**src/rtl/ahb_apb_pkg.sv**
```systemverilog
`default_nettype none
// ============================================================================
//  Module   : ahb_apb_pkg
//  Brief    : Shared AHB encodings and bridge state type for ahb_apb_bridge_gen2
//  Revision : 1.0  initial release
// ============================================================================
package ahb_apb_pkg;

  localparam logic [1:0] HTRANS_IDLE   = 2'b00;
  localparam logic [1:0] HTRANS_BUSY   = 2'b01;
  localparam logic [1:0] HTRANS_NONSEQ = 2'b10;
  localparam logic [1:0] HTRANS_SEQ    = 2'b11;

  localparam logic [1:0] HRESP_OKAY  = 2'b00;
  localparam logic [1:0] HRESP_ERROR = 2'b01;

  typedef enum logic [2:0] {
    ST_IDLE   = 3'd0,
    ST_SETUP  = 3'd1,
    ST_ACCESS = 3'd2,
    ST_ERR1   = 3'd3,
    ST_ERR2   = 3'd4
  } bridge_state_t;

endpackage
`default_nettype wire

```
**src/rtl/apb_slave_decode.sv**
```systemverilog
`default_nettype none
// ============================================================================
//  Module   : apb_slave_decode
//  Brief    : Maps an AHB address onto a contiguous window of NSLV APB slaves
//  Revision : 1.0  initial release
// ============================================================================
module apb_slave_decode #(
  parameter int                ADDR_W     = 32,
  parameter int                NSLV       = 4,
  parameter logic [ADDR_W-1:0] BASE       = 32'h8000_0000,
  parameter int                REGION_LG2 = 24
) (
  input  logic [ADDR_W-1:0] i_addr,
  output logic              o_hit,
  output logic [NSLV-1:0]   o_sel
);

  logic [ADDR_W-1:0] w_off;
  logic [ADDR_W-1:0] w_idx;

  // The base comparison guards against the subtraction wrapping below BASE.
  assign w_off = i_addr - BASE;
  assign w_idx = w_off >> REGION_LG2;
  assign o_hit = (i_addr >= BASE) && (w_idx < ADDR_W'(NSLV));

  always_comb begin
    o_sel = '0;
    for (int i = 0; i < NSLV; i++) begin
      o_sel[i] = o_hit && (w_idx == ADDR_W'(i));
    end
  end

endmodule
`default_nettype wire

```
**src/rtl/ahb_apb_bridge_gen2.sv**
```systemverilog
`default_nettype none
// ============================================================================
//  Module   : ahb_apb_bridge_gen2
//  Brief    : AHB slave to NSLV APB3 peripherals with wait, error and timeout
//  Revision : 1.0  initial release
// ============================================================================
module ahb_apb_bridge_gen2
  import ahb_apb_pkg::*;
#(
  parameter int                ADDR_W     = 32,
  parameter int                DATA_W     = 32,
  parameter int                NSLV       = 4,
  parameter logic [ADDR_W-1:0] BASE       = 32'h8000_0000,
  parameter int                REGION_LG2 = 24,
  parameter int                TIMEOUT    = 255
) (
  input  logic              Hclk,
  input  logic              Hresetn,
  input  logic              Hwrite,
  input  logic              Hreadyin,
  input  logic [1:0]        Htrans,
  input  logic [ADDR_W-1:0] Haddr,
  input  logic [DATA_W-1:0] Hwdata,
  output logic              Hreadyout,
  output logic [1:0]        Hresp,
  output logic [DATA_W-1:0] Hrdata,
  output logic [NSLV-1:0]   Pselx,
  output logic              Penable,
  output logic              Pwrite,
  output logic [ADDR_W-1:0] Paddr,
  output logic [DATA_W-1:0] Pwdata,
  input  logic [DATA_W-1:0] Prdata,
  input  logic              Pready,
  input  logic              Pslverr
);

  localparam int CNT_W = (TIMEOUT > 1) ? $clog2(TIMEOUT + 1) : 1;

  bridge_state_t     r_state;
  logic [NSLV-1:0]   r_pselx;
  logic              r_penable;
  logic              r_pwrite;
  logic [ADDR_W-1:0] r_paddr;
  logic [DATA_W-1:0] r_pwdata;
  logic [DATA_W-1:0] r_hrdata;
  logic [1:0]        r_hresp;
  logic              r_hreadyout;
  logic [CNT_W-1:0]  r_cnt;

  logic              w_valid;
  logic              w_hit;
  logic [NSLV-1:0]   w_sel;
  logic [CNT_W-1:0]  w_cnt_next;
  logic              w_timeout;
  logic              w_unused;

  apb_slave_decode #(
    .ADDR_W     (ADDR_W),
    .NSLV       (NSLV),
    .BASE       (BASE),
    .REGION_LG2 (REGION_LG2)
  ) u_decode (
    .i_addr (Haddr),
    .o_hit  (w_hit),
    .o_sel  (w_sel)
  );

  // Only NONSEQ/SEQ carry a transfer; BUSY is treated like IDLE.
  assign w_valid    = Hreadyin & Htrans[1] & r_hreadyout;
  assign w_unused   = Htrans[0];
  assign w_cnt_next = r_cnt + 1'b1;
  assign w_timeout  = (TIMEOUT != 0) && (w_cnt_next == CNT_W'(TIMEOUT));

  always_ff @(posedge Hclk or negedge Hresetn) begin
    if (!Hresetn) begin
      r_state     <= ST_IDLE;
      r_pselx     <= '0;
      r_penable   <= 1'b0;
      r_pwrite    <= 1'b0;
      r_paddr     <= '0;
      r_pwdata    <= '0;
      r_hrdata    <= '0;
      r_hresp     <= HRESP_OKAY;
      r_hreadyout <= 1'b1;
      r_cnt       <= '0;
    end else begin
      case (r_state)
        ST_IDLE: begin
          if (w_valid) begin
            r_hreadyout <= 1'b0;
            if (w_hit) begin
              r_pselx  <= w_sel;
              r_paddr  <= Haddr;
              r_pwrite <= Hwrite;
              r_state  <= ST_SETUP;
            end else begin
              r_hresp <= HRESP_ERROR;
              r_state <= ST_ERR1;
            end
          end
        end
        ST_SETUP: begin
          r_pwdata  <= Hwdata;
          r_penable <= 1'b1;
          r_cnt     <= '0;
          r_state   <= ST_ACCESS;
        end
        ST_ACCESS: begin
          if (Pready) begin
            r_pselx   <= '0;
            r_penable <= 1'b0;
            if (Pslverr) begin
              r_hresp <= HRESP_ERROR;
              r_state <= ST_ERR1;
            end else begin
              if (!r_pwrite) r_hrdata <= Prdata;
              r_hreadyout <= 1'b1;
              r_state     <= ST_IDLE;
            end
          end else if (w_timeout) begin
            r_pselx   <= '0;
            r_penable <= 1'b0;
            r_hresp   <= HRESP_ERROR;
            r_state   <= ST_ERR1;
          end else begin
            r_cnt <= w_cnt_next;
          end
        end
        ST_ERR1: begin
          r_hreadyout <= 1'b1;
          r_state     <= ST_ERR2;
        end
        ST_ERR2: begin
          r_hresp <= HRESP_OKAY;
          r_state <= ST_IDLE;
        end
        default: r_state <= ST_IDLE;
      endcase
    end
  end

  // Hwdata is the AHB data phase of the accepted write, so it is already
  // stable during SETUP; forward it there and hold the captured copy after.
  assign Pwdata    = (r_state == ST_SETUP) ? Hwdata : r_pwdata;
  assign Pselx     = r_pselx;
  assign Penable   = r_penable;
  assign Pwrite    = r_pwrite;
  assign Paddr     = r_paddr;
  assign Hrdata    = r_hrdata;
  assign Hresp     = r_hresp;
  assign Hreadyout = r_hreadyout;

endmodule
`default_nettype wire

```
**config.mk**
```make
export PLATFORM = asap7
export DESIGN_NAME = ahb_apb_bridge_gen2
export DESIGN_NICKNAME = d
export VERILOG_FILES = /design/src/rtl/ahb_apb_pkg.sv /design/src/rtl/apb_slave_decode.sv /design/src/rtl/ahb_apb_bridge_gen2.sv
export SDC_FILE = /design/constraint.sdc
export NUM_CORES = 1
export LEC_CHECK = 0
export BUFFER_PORTS_ARGS = -buffer_cell BUFx2_ASAP7_75t_R
export CAP_MARGIN = 40
export CORE_ASPECT_RATIO = 1.2
export CORE_UTILIZATION = 53
export CORNER = TC
export CTS_BUF_LIST = BUFx4_ASAP7_75t_R
export CTS_CLUSTER_DIAMETER = 10
export DETAILED_ROUTE_END_ITERATION = 6
export HOLD_SLACK_MARGIN = 10.0
export PLACE_DENSITY = 0.86
export SLEW_MARGIN = 15
export SYNTH_ARGS = -nofsm -noshare
export SYNTH_HDL_FRONTEND = slang
export SYNTH_SLANG_ARGS = --single-unit
export TNS_END_PERCENT = 100
```
**constraint.sdc**
```tcl
# times in ps, capacitances in fF
create_clock -name Hclk -period 360 [get_ports Hclk]
set_input_delay 72 -clock Hclk [delete_from_list [all_inputs] [get_ports Hclk]]
set_output_delay 72 -clock Hclk [all_outputs]
set_load 3 [all_outputs]
```
==> results.toml, run 1 <==
[grt]
grt_use_m3 = 0.212
grt_util_all_layers = 0.106
grt_pass1_wl_um = 2790
grt_max_degree = 36
grt-ovfl-total = 0
grt_pass1_vias = 5937
globalRoutem4Util = 0.0500
top_usage_layer = "M2"
use_m2 = 0.223

[finish]
fin_cells = 973
final_cell_area_um2 = 107
nFillCells = 690
multiInputGateArea_um2 = 28.7
areaGrowthSynthToFinish_pct = 36.1
fin_nets = 967
regArea_um2 = 43.6
drive_gt1_frac = 0.405
antenna_cells = 0

[clocking]
cts_sinks = 115
path_clk_slew_ps = 21
htree_levels = 4
clockBufferDepth = 2
root_buffer = "BUFx4"
cts_buffers = 17
worstSkewPairLatency_ps = 71
cts_tree = "built"

[sta]
tns_ps = 0
slew_headroom = 0.513
period_share = 0.988
fmax_ghz = 2.81
grt_setup_unrepaired = "true"
fin_skew_ps = 4.56
worstMarginPinSlew_ps = 156
hold_violations = 0
slew_violations = 0
layout_min_cycle_time_ps = 356
setup_viol = 0

[setup_path]
r2r_start = "r_state[1]"
endpoint_kind = "output port"
r2r_cells = 6
critPathMaxFanout = 7
reg2reg_slack_ps = 33
required_ps = 288
reg2reg_to = "r_cnt[7]"
cp.arrival_ps = 284
critPathKind = "flip-flop to output port"
crit_family = "simple AND/OR/NAND/NOR gates"
worst-path-stages = 6
start_kind = "flip-flop"
cp_cell_sequence = "NAND2x1, OR2x6, BUFx16f, NAND2x2, OA21x2, BUFx6f"
crit_buf_inv = 2
crit_path_max_incr_delay_ps = 64
cpMaxStageDelayCell = "DFFASRHQNx1"

[power_and_ir_drop]
irDropWorstVdd_mv = 14.3
p_sw_frac = 0.391
leakage_uw = 0.0792
p_total_uw = 1840
powerDensity_nw_per_um2 = 17100
p_switching_uw = 718
pwr-share-clk = 0.136
p_int_uw = 1120
p_comb_frac = 0.546
p_seq_frac = 0.318

[yosys]
synthCells = 533
synth_largest_type_area_fraction = 0.553
ys_ff_latch = 115
syn-cell-area_um2 = 78.9
yosysTopAreaCell = "DFFASRHQNx1"
postSynthAreaPerCell_um2 = 0.148
synth_warnings = 1
synth_cell_types = 35
synth-seq-area-share = 0.553
synth_area_leaders = "DFFASRHQNx1 55%, AO21x1 8.9%, OA21x2 7.2%, INVx1 4.9%, AND3x1 4.1%"

[floorplan]
die_x_um = 13.1
io-pin-count = 209
core_area_um2 = 146
die_y_um = 15.4
start_util = 0.539
rows = 49
dieArea_um2 = 202

[detailed_routing]
post-route-drc-count = 0
via_per_inst = 6.54
dr.pass1.iters = 4
antenna_left = 0
vias = 6360
drt_iter0_drc = 132
wl_per_cell_um = 1.90
wl_um = 1850

[placement]
dpl.hpwl_um = 1340
placed_cell_area_um2 = 101
portBuffers = 206
placed_cells = 930
gp_congestion = 0.580

[worst_hold_path]
hold_class = "input pin to asynchronous set/reset pin"

[run]
max_cap_violations = 0

[outcome]
outcome = "finished clean"
[power by group through the flow]
stage          sequential [uW]  clock [uW]  combinational, uW
6_report                   584         250               1000
5_1_grt                    590         263               1040
4_1_cts                    579         254                879
3_5_place_dp               590           0                845
3_3_place_gp               586           0                832
2_1_floorplan              575           0                617
[sequential cells by signal, summed over array words and instances (netlist names)]
register,cells
Hrdata,32
r_state,3
r_cnt,8
r_pwdata,32
Hreadyout,1
Pwrite,1
Pselx,4
Hresp,1
Penable,1
Paddr,32
[per-stage QoR]
stage	hold WS, ps	utilization	worst slack, ps
final	17.1	0.733	4.37
after global routing	13.0	0.733	-7.66
after CTS	15.2	0.713	1.26
after detailed placement	61.2	0.687	47.2
after global placement	57.2	0.687	51.4
after floorplan	45.3	-	48.7
[metal layers]
metal | routed length (um) | up-vias | share of wire
M3 | 916 | 568 | 0.49
M5 | 95 | 2 | 0.051
M6 | 0 | 0 | 0
M2 | 586 | 3372 | 0.32
M4 | 254 | 116 | 0.14
M1 | - | 2302 | -
M7 | 0 | - | 0
[Yosys cell counts]
master       instances
DFFASRHQNx1        115
INVx1               88
AO21x1              80
OA21x2              56
AND3x1              37
BUFx2               33
NAND2x1             33
NOR2x1              22
AND2x2              11
AO32x1               6
AND4x1               4
AOI21x1              4
BUFx3                4
OR5x1                4
AND5x1               3
AO221x1              3
AOI211x1             3
NAND3x1              3
OR4x1                3
AND4x2               2
AO221x2              2
BUFx6f               2
OR2x2                2
OR3x1                2
AND3x4               1
AND5x2               1
AO211x2              1
AO222x2              1
AO33x2               1
AOI22x1              1
INVx3                1
NOR3x1               1
OR4x2                1
TIEHIx1              1
TIELOx1              1
[worst max-delay path by stage]
stage                     from    endpoint  slack (ps)
floorplan           r_state[0]  Pwdata[16]          49
global placement    r_state[0]    r_cnt[7]          51
detailed placement  r_state[0]    r_cnt[7]          47
CTS                 r_state[2]  Pwdata[26]           1
global route        r_state[1]   Pwdata[9]          -8
finish              r_state[2]  Pwdata[27]           4
[layout by cell type (no fill, tap or decap), drive strengths merged]
| cell | count |
|---|---|
| BUF | 256 |
| DFFASRHQN | 115 |
| TIEHI | 115 |
| INV | 100 |
| AO21 | 80 |
| OA21 | 56 |
| AND3 | 38 |
| NAND2 | 33 |
| NOR2 | 22 |
| AND2 | 11 |
| AO32 | 6 |
| AND4 | 6 |
| AO221 | 5 |
| OR5 | 4 |
| AOI21 | 4 |
| OR4 | 4 |
| AND5 | 4 |
| NAND3 | 3 |
| AOI211 | 3 |
| OR3 | 2 |
| OR2 | 2 |
| AO222 | 1 |
| AO33 | 1 |
| AOI22 | 1 |
| NOR3 | 1 |
| AO211 | 1 |
| TIELO | 1 |
[area by class of cell]
cell class | instances | share of cell area
flip-flops and latches | 115 | 0.406
multi-input cells | 288 | 0.268
repair buffers | 236 | 0.190
tie cells | 116 | 0.0473
inverters | 89 | 0.0365
well taps | 98 | 0.0266
clock buffers | 20 | 0.0190
clock inverters | 11 | 0.00733
[cell families (layout without fill, tap and decap cells)]
kind of cell,count (synthesis),after routing,synth area share
buf+inv,128,356,0.0883
simple gates,130,130,0.157
compound gates,158,158,0.201
flops,115,115,0.553
other cells,2,116,0.00111
[what timing repair did]
action	in CTS	in global routing
hold buffers	1	0
pin swaps	1	1
setup endpoints to repair	32	32
cloned	3	1
resized for setup	10	63
setup buffers	2	5
hold endpoints to repair	19	0
Note: power is estimated with default switching activity, not from simulation.
==> inputs of run 2 (changes only) <==
ABC_AREA = 1   (was default)
PLACE_DENSITY = 0.87   (was 0.86)
SETUP_SLACK_MARGIN = 10.0   (was default)
==> run 2 against run 1 <==
Against the previous run: the flow now finishes with violations (setup timing); sequential power about the same; non-clock buffer count decreased by 8; global-route usage up 0.33 points; clock power is 7% higher; critical path depth down 1; utilization up 0.62 points; combinational power shrank 15%; sequential share of layout area grew 1.1 points; area after synthesis shrank 2.9%; largest cell class unchanged; largest power group unchanged.
==> results.toml, run 2 <==
[grt]
grt_max_degree = 47
grt_pass1_wl_um = 2750
grt-ovfl-total = 0
grt_pass1_vias = 5798
grt_util_all_layers = 0.110

[detailed_routing]
via_per_inst = 6.03
vias = 5840
drt_iter0_drc = 105
wl_per_cell_um = 1.80
post-route-drc-count = 0
antenna_left = 0
dr.pass1.iters = 4
wl_um = 1740

[floorplan]
io-pin-count = 209
start_util = 0.542
die_y_um = 15.2
core_area_um2 = 141
die_x_um = 13.0
dieArea_um2 = 197
rows = 48

[finish]
antenna_cells = 0
final_common_cell = "BUFx2"
drive_gt1_frac = 0.328
fin_nets = 963
areaGrowthSynthToFinish_pct = 36.4
fin_cells = 968
layout_common_cells = "180 x BUFx2, 115 x DFFASRHQNx1, 115 x TIEHIx1"
final_util = 0.739

[sta]
worst_slack_ps = -8.97
hold_violations = 0
setup_viol = 31
worstMarginPinSlew_ps = 139
fin_skew_ps = 4.41
slew_headroom = 0.567
period_share = 1.02
layout_min_cycle_time_ps = 369
slew_violations = 0
grt_setup_unrepaired = "true"
fmax_ghz = 2.71

[setup_path]
critPathLaunch = "r_state[2]"
cp_cell_sequence = "NAND2x1, NOR2x2, BUFx4f, AO21x1, BUFx2"
cp.arrival_ps = 297
worst-path-stages = 5
required_ps = 288
endpoint_kind = "output port"
crit_path_end = "Pwdata[4]"
start_kind = "flip-flop"
reg2reg_to = "Hrdata[10]"
reg2reg_slack_ps = 35
r2r_start = "r_state[1]"
critPathKind = "flip-flop to output port"
cpMaxStageDelayCell = "DFFASRHQNx1"
crit_family = "flip-flops"
r2r_cells = 7
crit_path_max_incr_delay_ps = 67
crit_buf_inv = 2
critPathMaxFanout = 16

[yosys]
ys_ff_latch = 115
synth_largest_type_area_fraction = 0.569
synth_area_leaders = "DFFASRHQNx1 57%, AO21x1 11%, NOR2x1 9.5%, INVx1 5.1%, AND3x1 4.1%"
synth_warnings = 1
synthFlopType = "DFFASRHQNx1"
synthCells = 522
postSynthAreaPerCell_um2 = 0.147
synth-seq-area-share = 0.569
synth_cell_types = 28
yosysTopAreaCell = "DFFASRHQNx1"
synth-async-reset-ratio = 1.00
synth_common_cells = "115 x DFFASRHQNx1, 100 x AO21x1, 89 x INVx1, 83 x NOR2x1, 36 x AND3x1"
syn-cell-area_um2 = 76.6
synth.most_common_cell = "DFFASRHQNx1"

[worst_hold_path]
holdPathStages = 2
hold_class = "input pin to flip-flop"

[clocking]
clockBufferDepth = 2
root_buffer = "BUFx4"
cts_sinks = 115
cts_buffers = 17
cts_tree = "built"
htree_levels = 4
path_clk_slew_ps = 22
worstSkewPairLatency_ps = 73

[placement]
portBuffers = 206
gp_congestion = 0.590
place_ws_ps = 35.7
dpl.hpwl_um = 1330
placed_cells = 930

[power_and_ir_drop]
p_sw_frac = 0.423
powerDensity_nw_per_um2 = 16300
p_int_uw = 981
leakage_uw = 0.0728
pwr-share-clk = 0.157
irDropWorstVdd_mv = 8.26
p_switching_uw = 719
p_seq_frac = 0.342
p_comb_frac = 0.501

[outcome]
outcome = "complete, but fails checks"
violations = "setup timing"

[run]
max_cap_violations = 0
run 2: cell types whose count changed after synthesis, sizes merged, moves of 5 or more:
| cell | before | now |
|---|---|---|
| AND4 | 6 | 1 |
| AO21 | 80 | 101 |
| OA21 | 56 | 3 |
| AOI21 | 4 | 9 |
| BUF | 39 | 24 |
| OAI21 | 0 | 12 |
| AO32 | 6 | 0 |
| AO221 | 5 | 0 |
| NOR2 | 22 | 87 |
| NAND2 | 33 | 24 |
run 2: repair_timing:
action                                 in CTS  in global routing
setup buffers                               3                  0
gates cloned                                2                  0
setup endpoints to repair                  32                 32
pin swaps                                   1                  0
hold buffers                                0                  1
resized for setup                          39                  3
endpoints found under the hold margin       0                  3
run 2: cell families (layout without fill, tap and decap cells):
logic type,after synthesis,in the layout,share of synthesized area
buf+inv,116,352,0.0784
compound gates,127,127,0.155
other cells,2,116,0.00114
flops,115,115,0.569
xor+xnor,1,1,0.00209
simple gates,161,161,0.194
run 2: cell type report:
cell class	instances	area, um2
Clock inverter	15	1.94
Inverter	92	4.11
Clock buffer	17	1.74
Tap cell	96	2.80
Fill cell	646	36.8
Multi-Input combinational cell	289	27.0
Tie cell	116	5.07
Sequential cell	115	43.6
Timing Repair Buffer	228	18.3
run 2: through the flow:
stage               total power (uW)  TNS, ps  hold WS (ps)  cell area [um2]
floorplan                       1160        0          45.3             81.6
global placement                1380        0          56.2             99.5
detailed placement              1390        0          55.9             99.5
CTS                             1700    -70.5          14.0              104
global route                    1760     -627          11.4              105
finish                          1700     -184          16.7              105
run 2: worst min path at each step:
stage                     startpoint         end
after floorplan              Hresetn   Hreadyout
after detailed placement   Paddr[31]   Paddr[31]
after CTS                    Hresetn   Paddr[19]
after global placement     Paddr[31]   Paddr[31]
final                     Prdata[15]  Hrdata[15]
after global routing      Prdata[15]  Hrdata[15]
run 2: power by group through the flow:
stage / combinational, uW / clock (uW) / sequential, uW
floorplan: 574 / 0 / 584
global placement: 788 / 0 / 590
detailed placement: 800 / 0 / 593
CTS: 851 / 270 / 582
global route: 888 / 282 / 589
finish: 851 / 268 / 582
run 2: layer usage:
metal | global-route usage | routed length, um
M4 | 0.0469 | 205
M5 | 0.0634 | 176
M6 | 0 | 0
M2 | 0.206 | 494
M7 | 0 | 0
M3 | 0.224 | 865
==> inputs of run 3 (changes only) <==
CORE_UTILIZATION = 57   (was 53)
PLACE_DENSITY = 0.92   (was 0.87)
clock period = 465 ps   (was 360 ps; I/O delays follow)
==> run 3 against run 2 <==
Against the previous run: the run now ends clean; first-iteration DRC count rose by 3.8%; total power down 26%; combinational power shrank 28%; clock skew rose by 0.38 ps; critical endpoint is now Pwdata[8]; largest power group unchanged.
==> results.toml, run 3 (synthesis results as in run 2) <==
[outcome]
outcome = "finished clean"

[placement]
placed_cells = 915
gp_congestion = 0.579
dpl.hpwl_um = 1280
portBuffers = 206

[clocking]
cts_tree = "built"
root_buffer = "BUFx4"
post-cts-setup-buffer-count = 0
htree_levels = 4
cts_sinks = 115
clockBufferDepth = 2
worstSkewPairLatency_ps = 72
hold_buffers = 0
path_clk_slew_ps = 21
cts_buffers = 17
cts_resized = 0

[grt]
grt_max_degree = 68
grt_util_all_layers = 0.109
grt-ovfl-total = 0
grt_pass1_wl_um = 2610
grt_pass1_vias = 5591

[sta]
slew_headroom = 0.528
tns_ps = 0
hold_violations = 0
fin_skew_ps = 4.79
layout_min_cycle_time_ps = 434
period_share = 0.933
grt_setup_unrepaired = "false"
worstMarginPinSlew_ps = 151
fmax_ghz = 2.30
setup_viol = 0
slew_violations = 0

[setup_path]
cp.arrival_ps = 341
crit_family = "flip-flops"
crit_path_frequent_cell = "NOR2x1"
cpMaxStageDelayCell = "DFFASRHQNx1"
crit_buf_inv = 2
endpoint_kind = "output port"
crit_path_max_incr_delay_ps = 76
critPathKind = "flip-flop to output port"
critPathMaxFanout = 65
start_kind = "flip-flop"
required_ps = 372
cp_cell_sequence = "NAND2x1, NOR2x1, BUFx6f, NOR2x1, AO21x1, BUFx2"

[detailed_routing]
vias = 5681
dr.pass1.iters = 3
via_per_inst = 6.00
wl_per_cell_um = 1.72
post-route-drc-count = 0
wl_um = 1630
antenna_left = 0
drt_iter0_drc = 109

[floorplan]
rows = 46
die_x_um = 12.6
io-pin-count = 209
core_area_um2 = 131
die_y_um = 14.7
start_util = 0.586
dieArea_um2 = 185

[power_and_ir_drop]
irDropWorstVdd_mv = 6.25
leakage_uw = 0.0670
powerDensity_nw_per_um2 = 12400
p_total_uw = 1260

[finish]
antenna_cells = 0
drive_gt1_frac = 0.313
final_common_cell = "BUFx2"
nFillCells = 600
layout_common_cells = "205 x BUFx2, 115 x DFFASRHQNx1, 115 x TIEHIx1"
areaGrowthSynthToFinish_pct = 31.9
multiInputGateArea_um2 = 26.9
regArea_um2 = 43.6
fin_nets = 946
fin_cells = 947

[run]
max_cap_violations = 0

[worst_hold_path]
hold_class = "input pin to asynchronous set/reset pin"
[run 3: cell types whose count changed in the layout (fill, tap and decap cells not counted), sizes merged]
cell | previous run | this run
BUF | 245 | 232
CKINVDC | 3 | 0
INV | 104 | 103
[run 3: layout make-up]
class                      instances  share of cell area
tie                              116              0.0502
sequential                       115               0.432
clock buffer                      21              0.0212
multi-input combinational        289               0.267
inverter                          92              0.0407
clock inverter                    11             0.00779
timing repair buffer             211               0.155
tap                               92              0.0266
[run 3: stage by stage]
step,cell area (um2),hold WS (ps),util,worst slack (ps)
6_report,101,36.5,0.772,30.9
4_1_cts,101,37.7,0.772,42.5
3_3_place_gp,98.1,56.0,0.750,88.0
5_1_grt,101,33.4,0.772,27.3
3_5_place_dp,98.1,56.1,0.750,82.1
2_1_floorplan,81.6,53.9,-,143
[run 3: final timing paths]
check	cells after the start	slack, ps	start	to
max in group asynchronous	2	296	Hresetn	Hrdata[24]
worst min register to register	1	55	Paddr[31]	Paddr[31]
min in group Hclk	2	40	Prdata[4]	Hrdata[4]
worst max register to register	6	86	r_state[2]	Paddr[28]
worst max-delay path	6	31	r_state[2]	Pwdata[8]
worst min-delay path	1	37	Hresetn	Hresp[0]
[run 3: where the power goes]
part	internal, uW	switching [uW]	leakage [uW]
Combinational	252	357	0.0451
Sequential	389	62.6	0.0185
Clock	88.4	108	0.00333
Total	730	527	0.0670
[run 3: per-layer routing]
layer / wire [um] / share of wire / GRT usage / vias up
M7: 0 / 0 / 0 / -
M6: 0 / 0 / 0 / 0
M5: 128 / 0.079 / 0.0525 / 0
M4: 200 / 0.12 / 0.0481 / 126
M3: 788 / 0.48 / 0.219 / 451
M2: 510 / 0.31 / 0.217 / 2947
M1: - / - / - / 2157
